### src/rtl/pipe_exe_muldiv.sv
// pipe_exe_muldiv: EXE-stage multiply/divide unit owning HI/LO; pipelined MULT/MULTU,
// restoring DIV/DIVU (one quotient bit per cycle), single-cycle MTHI/MTLO.
module pipe_exe_muldiv #(
    parameter int WIDTH   = 32,
    parameter int MUL_LAT = 2
) (
    input  logic             clk_i,
    input  logic             rst_ni,
    input  logic             start_i,
    input  logic [2:0]       op_i,
    input  logic [WIDTH-1:0] a_i,
    input  logic [WIDTH-1:0] b_i,
    input  logic             flush_i,
    output logic             busy_o,
    output logic             stall_req_o,
    output logic             done_o,
    output logic [WIDTH-1:0] hi_o,
    output logic [WIDTH-1:0] lo_o
);
    localparam logic [1:0] S_IDLE = 2'd0;
    localparam logic [1:0] S_MUL  = 2'd1;
    localparam logic [1:0] S_DIV  = 2'd2;
    localparam logic [1:0] S_FIX  = 2'd3;
    localparam int CW = $clog2(WIDTH);

    logic [1:0]         state_q, state_d;
    logic [CW-1:0]      cnt_q, cnt_d;
    logic [WIDTH-1:0]   hi_q, hi_d, lo_q, lo_d;
    logic [WIDTH-1:0]   rem_q, rem_d, quo_q, quo_d, dvs_q, dvs_d, a_q, a_d;
    logic               neg_q, neg_d, rneg_q, rneg_d, dz_q, dz_d, done_q, done_d;
    logic [2*WIDTH-1:0] pipe_q [MUL_LAT];
    logic [2*WIDTH-1:0] prod;
    logic [WIDTH:0]     sh, diff;
    logic [WIDTH-1:0]   a_abs, b_abs;
    logic               is_mul, is_div, a_neg, b_neg, fit;

    assign is_mul      = (op_i[2:1] == 2'b00);
    assign is_div      = (op_i[2:1] == 2'b01);
    assign a_neg       = ~op_i[0] & a_i[WIDTH-1];
    assign b_neg       = ~op_i[0] & b_i[WIDTH-1];
    assign a_abs       = a_neg ? -a_i : a_i;
    assign b_abs       = b_neg ? -b_i : b_i;
    // Sign-extending to 2*WIDTH lets one unsigned multiplier serve both MULT and MULTU.
    assign prod        = {{WIDTH{a_neg}}, a_i} * {{WIDTH{b_neg}}, b_i};
    assign sh          = {rem_q, quo_q[WIDTH-1]};
    assign diff        = sh - {1'b0, dvs_q};
    assign fit         = ~diff[WIDTH];
    assign busy_o      = (state_q != S_IDLE);
    assign stall_req_o = busy_o | (start_i & ~op_i[2]);
    assign done_o      = done_q;
    assign hi_o        = hi_q;
    assign lo_o        = lo_q;

    always_comb begin
        state_d = state_q;
        cnt_d   = cnt_q;
        hi_d    = hi_q;
        lo_d    = lo_q;
        rem_d   = rem_q;
        quo_d   = quo_q;
        dvs_d   = dvs_q;
        a_d     = a_q;
        neg_d   = neg_q;
        rneg_d  = rneg_q;
        dz_d    = dz_q;
        done_d  = 1'b0;
        if (flush_i) begin
            state_d = S_IDLE;
        end else begin
            case (state_q)
                S_IDLE: if (start_i) begin
                    if (is_mul) begin
                        state_d = S_MUL;
                        cnt_d   = CW'(MUL_LAT - 1);
                    end
                    if (is_div) begin
                        state_d = S_DIV;
                        cnt_d   = CW'(WIDTH - 1);
                        rem_d   = '0;
                        quo_d   = a_abs;
                        dvs_d   = b_abs;
                        a_d     = a_i;
                        neg_d   = a_neg ^ b_neg;
                        rneg_d  = a_neg;
                        dz_d    = (b_i == '0);
                    end
                    if (op_i == 3'd4) hi_d = a_i;
                    if (op_i == 3'd5) lo_d = a_i;
                end
                S_MUL: begin
                    cnt_d = cnt_q - 1'b1;
                    if (cnt_q == '0) begin
                        {hi_d, lo_d} = pipe_q[MUL_LAT-1];
                        done_d       = 1'b1;
                        state_d      = S_IDLE;
                    end
                end
                S_DIV: begin
                    rem_d   = fit ? diff[WIDTH-1:0] : sh[WIDTH-1:0];
                    quo_d   = {quo_q[WIDTH-2:0], fit};
                    cnt_d   = cnt_q - 1'b1;
                    state_d = (cnt_q == '0) ? S_FIX : S_DIV;
                end
                default: begin
                    lo_d    = dz_q ? '1 : (neg_q ? -quo_q : quo_q);
                    hi_d    = dz_q ? a_q : (rneg_q ? -rem_q : rem_q);
                    done_d  = 1'b1;
                    state_d = S_IDLE;
                end
            endcase
        end
    end

    always_ff @(posedge clk_i or negedge rst_ni) begin
        if (!rst_ni) begin
            state_q <= S_IDLE;
            cnt_q   <= '0;
            hi_q    <= '0;
            lo_q    <= '0;
            rem_q   <= '0;
            quo_q   <= '0;
            dvs_q   <= '0;
            a_q     <= '0;
            neg_q   <= 1'b0;
            rneg_q  <= 1'b0;
            dz_q    <= 1'b0;
            done_q  <= 1'b0;
        end else begin
            state_q <= state_d;
            cnt_q   <= cnt_d;
            hi_q    <= hi_d;
            lo_q    <= lo_d;
            rem_q   <= rem_d;
            quo_q   <= quo_d;
            dvs_q   <= dvs_d;
            a_q     <= a_d;
            neg_q   <= neg_d;
            rneg_q  <= rneg_d;
            dz_q    <= dz_d;
            done_q  <= done_d;
        end
    end

    // Product enters at the accept edge and reaches the last stage MUL_LAT-1 edges later.
    always_ff @(posedge clk_i or negedge rst_ni) begin
        if (!rst_ni) begin
            for (int k = 0; k < MUL_LAT; k++) pipe_q[k] <= '0;
        end else begin
            pipe_q[0] <= prod;
            for (int k = 1; k < MUL_LAT; k++) pipe_q[k] <= pipe_q[k-1];
        end
    end
endmodule

### config.mk
export PLATFORM = asap7
export DESIGN_NAME = pipe_exe_muldiv
export DESIGN_NICKNAME = d
export VERILOG_FILES = /design/src/rtl/pipe_exe_muldiv.sv
export SDC_FILE = /design/constraint.sdc
export NUM_CORES = 2
export LEC_CHECK = 0
export ABC_AREA = 1
export BUFFER_PORTS_ARGS = -buffer_cell BUFx2_ASAP7_75t_R
export CAP_MARGIN = 10
export CORE_MARGIN = 0.5
export CORE_UTILIZATION = 25
export CORNER = BC
export DETAILED_ROUTE_END_ITERATION = 7
export GPL_TIMING_DRIVEN = 0
export PLACE_DENSITY = 0.51
export SETUP_SLACK_MARGIN = 15.0
export SLEW_MARGIN = 20
export SYNTH_ARGS = -nofsm -noshare
export SYNTH_HDL_FRONTEND = slang
export SYNTH_SLANG_ARGS = --single-unit
export TNS_END_PERCENT = 5
### constraint.sdc
# times in ps, capacitances in fF
create_clock -name clk_i -period 1930 [get_ports clk_i]
set_clock_uncertainty 5 [all_clocks]
set_input_delay 96.5 -clock clk_i [delete_from_list [all_inputs] [get_ports clk_i]]
set_output_delay 96.5 -clock clk_i [all_outputs]
set_load 1 [all_outputs]
==> metrics.csv <==
stage,metric,value,unit
sta,final setup vio count,0,
finish,multi-input logic area,574,um2
finish,storage element area,125,um2
route,# DRC,0,
clocking,CTS Root Buffer Type,BUFx16f,
place,HPWL Detailed,24200,um
sta,highest clock rate,1090,MHz
worst_setup_path,CP startpoint,op_i[0],
yosys,Post-Synthesis Cell Area,822,um2
yosys,Mapped Cells,7369,
worst_setup_path,worst endpoint required time,1978,ps
floorplan,die area,3400,um2
route,TritonRoute pass-1 iters,4,
global_routing,number of global-route vias before repair,56200,
worst_setup_path,crit start category,primary input,
yosys,Yosys reg bits,331,
sta,Worst Tran Pin Value,206,ps
floorplan,Initial Utilization,25.1,%
clocking,clock tree sinks,331,
route,wire per inst,3.31,um
worst_setup_path,reg2reg start,quo_q[31],
yosys,post-synthesis sequential area ratio,15.3,%
clocking,setup bufs post-CTS,0,
floorplan,die span in y,58.3,um
finish,Ant. Diodes,0,
sta,worst hold slack,16.4,ps
finish,Finished Core Util,26.7,%
run,max-cap violation count,0,
yosys,synth unique cells,45,
sta,Final Cycle Share,47.4,%
global_routing,largest net degree at the start of global routing,94,
clocking,clk buf depth,3,
worst_setup_path,critical path class,primary input to flip-flop,
clocking,cts repair resizes,0,
clocking,H-tree depth,1,
clocking,TritonCTS clock tree,built,
status,outcome,"complete, no violations",
yosys,"Top FF cell, synth",DFFASRHQNx1,
sta,Tmin final,916,ps
yosys,synth warn,1,
clocking,worst-skew pair later-pin latency,69,ps
floorplan,Ports,138,
finish,share of post-route cells with drive strength above 1,31.0,%
clocking,CTS Hold Bufs,0,
sta,Worst slew margin,35.8,%
finish,nets@finish,8931,
floorplan,Die W,58.3,um
yosys,syn_area_per_cell,0.112,um2
yosys,fraction of registers with async set/reset,100,%
route,DR vias/cell,7.28,
place,# port buffers,106,
sta,Final Hold Viols,0,
worst_setup_path,Crit path buffers/inverters,10,
finish,Syn-to-layout area delta,6.67,%
route,vias after detailed routing,61700,
clocking,Clock Pin Slew Worst Setup and Hold Paths,16,ps
worst_setup_path,slowest CP cell,XOR2x2,
worst_hold_path,min-delay src,pipe_q[95],
floorplan,Row Count,212,
worst_setup_path,arrival time worst endpoint,964,ps
floorplan,Core Area,3280,um2
route,Final ANT Viol Nets,0,
clocking,total CTS buffers,21,
worst_setup_path,CP max stage delay,63,ps
sta,post-route setup TNS,0,ps
finish,Fillers,15200,
place,Final Wtd Congestion,0.649,
sta,RSZ-0062 raised after global routing,false,
route,total wire length,28100,um
global_routing,total grt overflow,0,
worst_setup_path,CP max FO,15,
sta,"Slew Viols, Final",0,
global_routing,GRT Total Usage,9.81,%
worst_setup_path,Setup crit end kind,flip-flop,
worst_hold_path,worst min path class,flip-flop to flip-flop,
route,DR iter-0 viols,1634,
worst_setup_path,Crit path max-delay family,buffers and inverters,
global_routing,first-pass GRT wire length,39200,um
-- cells in the mapped netlist, types with 5 or more instances --
library cell | n | area [um2]
BUFx3 | 6 | 0.525
AOI21x1 | 70 | 8.16
NAND2x1 | 252 | 22.0
BUFx2 | 359 | 26.2
AND4x1 | 5 | 0.510
OA21x2 | 77 | 7.86
OA22x2 | 14 | 2.04
OR3x1 | 8 | 0.700
AO221x1 | 12 | 1.75
OA211x2 | 63 | 7.35
MAJx2 | 19 | 2.49
AO21x1 | 397 | 34.7
AO32x1 | 51 | 5.95
XOR2x1 | 6 | 1.05
AND5x1 | 5 | 0.583
NOR2x1 | 349 | 30.5
AOI22x1 | 77 | 11.2
DFFASRHQNx1 | 331 | 125
FAx1 | 1028 | 210
OAI21x1 | 164 | 19.1
XOR2x2 | 457 | 73.3
AOI221x1 | 7 | 1.43
XNOR2x2 | 77 | 12.3
INVx1 | 2169 | 94.9
AND2x2 | 1196 | 105
OR4x1 | 6 | 0.612
OAI22x1 | 7 | 1.02
OR2x2 | 7 | 0.612
NAND3x1 | 6 | 0.962
AND3x1 | 116 | 10.1
-- worst register-to-register path, stage by stage (launching register included) --
cell         delay [ps]
DFFASRHQNx1          66
NAND2x1              17
FAx1                 29
INVx1                13
AO22x1               23
OAI22x1              12
NOR2x1               13
OA22x2               22
AND2x2               17
OA22x2               21
AO21x1               20
AO21x1               24
AOI21x1              18
OAI21x1              15
AOI21x1              26
NOR2x1               16
AOI21x1              14
NAND2x1               9
NAND2x1              45
BUFx3                40
NOR2x1               14
OAI21x1              10
-- cell type report --
class | instances | area share (%)
tie | 331 | 1.65
sequential | 331 | 14.3
clock inverter | 14 | 0.384
multi-input combinational | 4497 | 65.5
tap | 638 | 2.12
inverter | 2170 | 10.8
buffer | 370 | 3.12
clock buffer | 23 | 1.06
timing repair buffer | 110 | 1.04
-- placed cells by master, fill, tap and decap left out, drive strengths merged, types with 7 or more instances in the layout --
master     Yosys  final
FA          1028   1028
OAI21        164    164
AO221         12     12
AND3         117    117
DFFASRHQN    331    331
OA211         63     63
AOI22         77     77
TIEHI          1    331
AO32          51     51
NOR2         349    349
XNOR2         79     79
OA22          14     14
OR3            8      8
CKINVDC        0      8
OA21          77     77
BUF          370    503
MAJ           19     19
AND2        1196   1196
INV         2170   2176
AO21         398    398
AOI21         70     70
XOR2         463    463
AOI221         7      7
OAI22          7      7
OR2            7      7
NAND2        254    254
-- logic make-up (layout without fill, tap and decap cells) --
kind of cell | Yosys count | count (layout) | synth area share (%)
DFF | 331 | 331 | 15.3
and+or+nand+nor | 1961 | 1961 | 21.0
buffers and inverters | 2540 | 2687 | 14.9
xor gates and xnor gates | 542 | 542 | 10.6
adders and majority gates | 1047 | 1047 | 25.8
AOI/OAI and AO/OA | 947 | 947 | 12.4
other | 1 | 331 | 0.00532
-- metrics by stage --
step / instance area, um2 / worst slack [ps] / std cells
4_1_cts: 877 / 1040 / 8484
3_3_place_gp: 863 / 969 / 8443
5_1_grt: 877 / 989 / 8484
2_1_floorplan: 836 / 1070 / 7699
6_report: 877 / 1014 / 8484
3_5_place_dp: 864 / 963 / 8447
-- path summary, 6_finish.rpt --
check                         endpoint  slack [ps]  cells after the start
max in group asynchronous   pipe_q[96]        1680                      4
min                         pipe_q[31]          16                      1
min in group asynchronous     hi_o[27]          23                      1
max                        pipe_q[127]        1014                     29
max reg2reg                   rem_q[9]        1426                     21
min reg2reg                 pipe_q[31]          16                      1
-- sequential cells by signal (all words and copies together) (netlist names), 5 cells and up --
register,flops
rem_q,32
a_q,32
lo_o,32
quo_q,32
dvs_q,32
hi_o,32
cnt_q,5
pipe_q,128
-- per-layer routing --
layer	GRT usage, %	wire (um)	share of wire, %
M3	19.1	13100	47
M6	0	9	0.032
M5	2.14	1020	3.6
M2	22.6	9890	35
M7	0	3	0.011
M4	4.18	4050	14
Power is left out: the tool's default activity adds up to more than one toggle a clock period on the data nets, which glitch-free logic cannot reach.
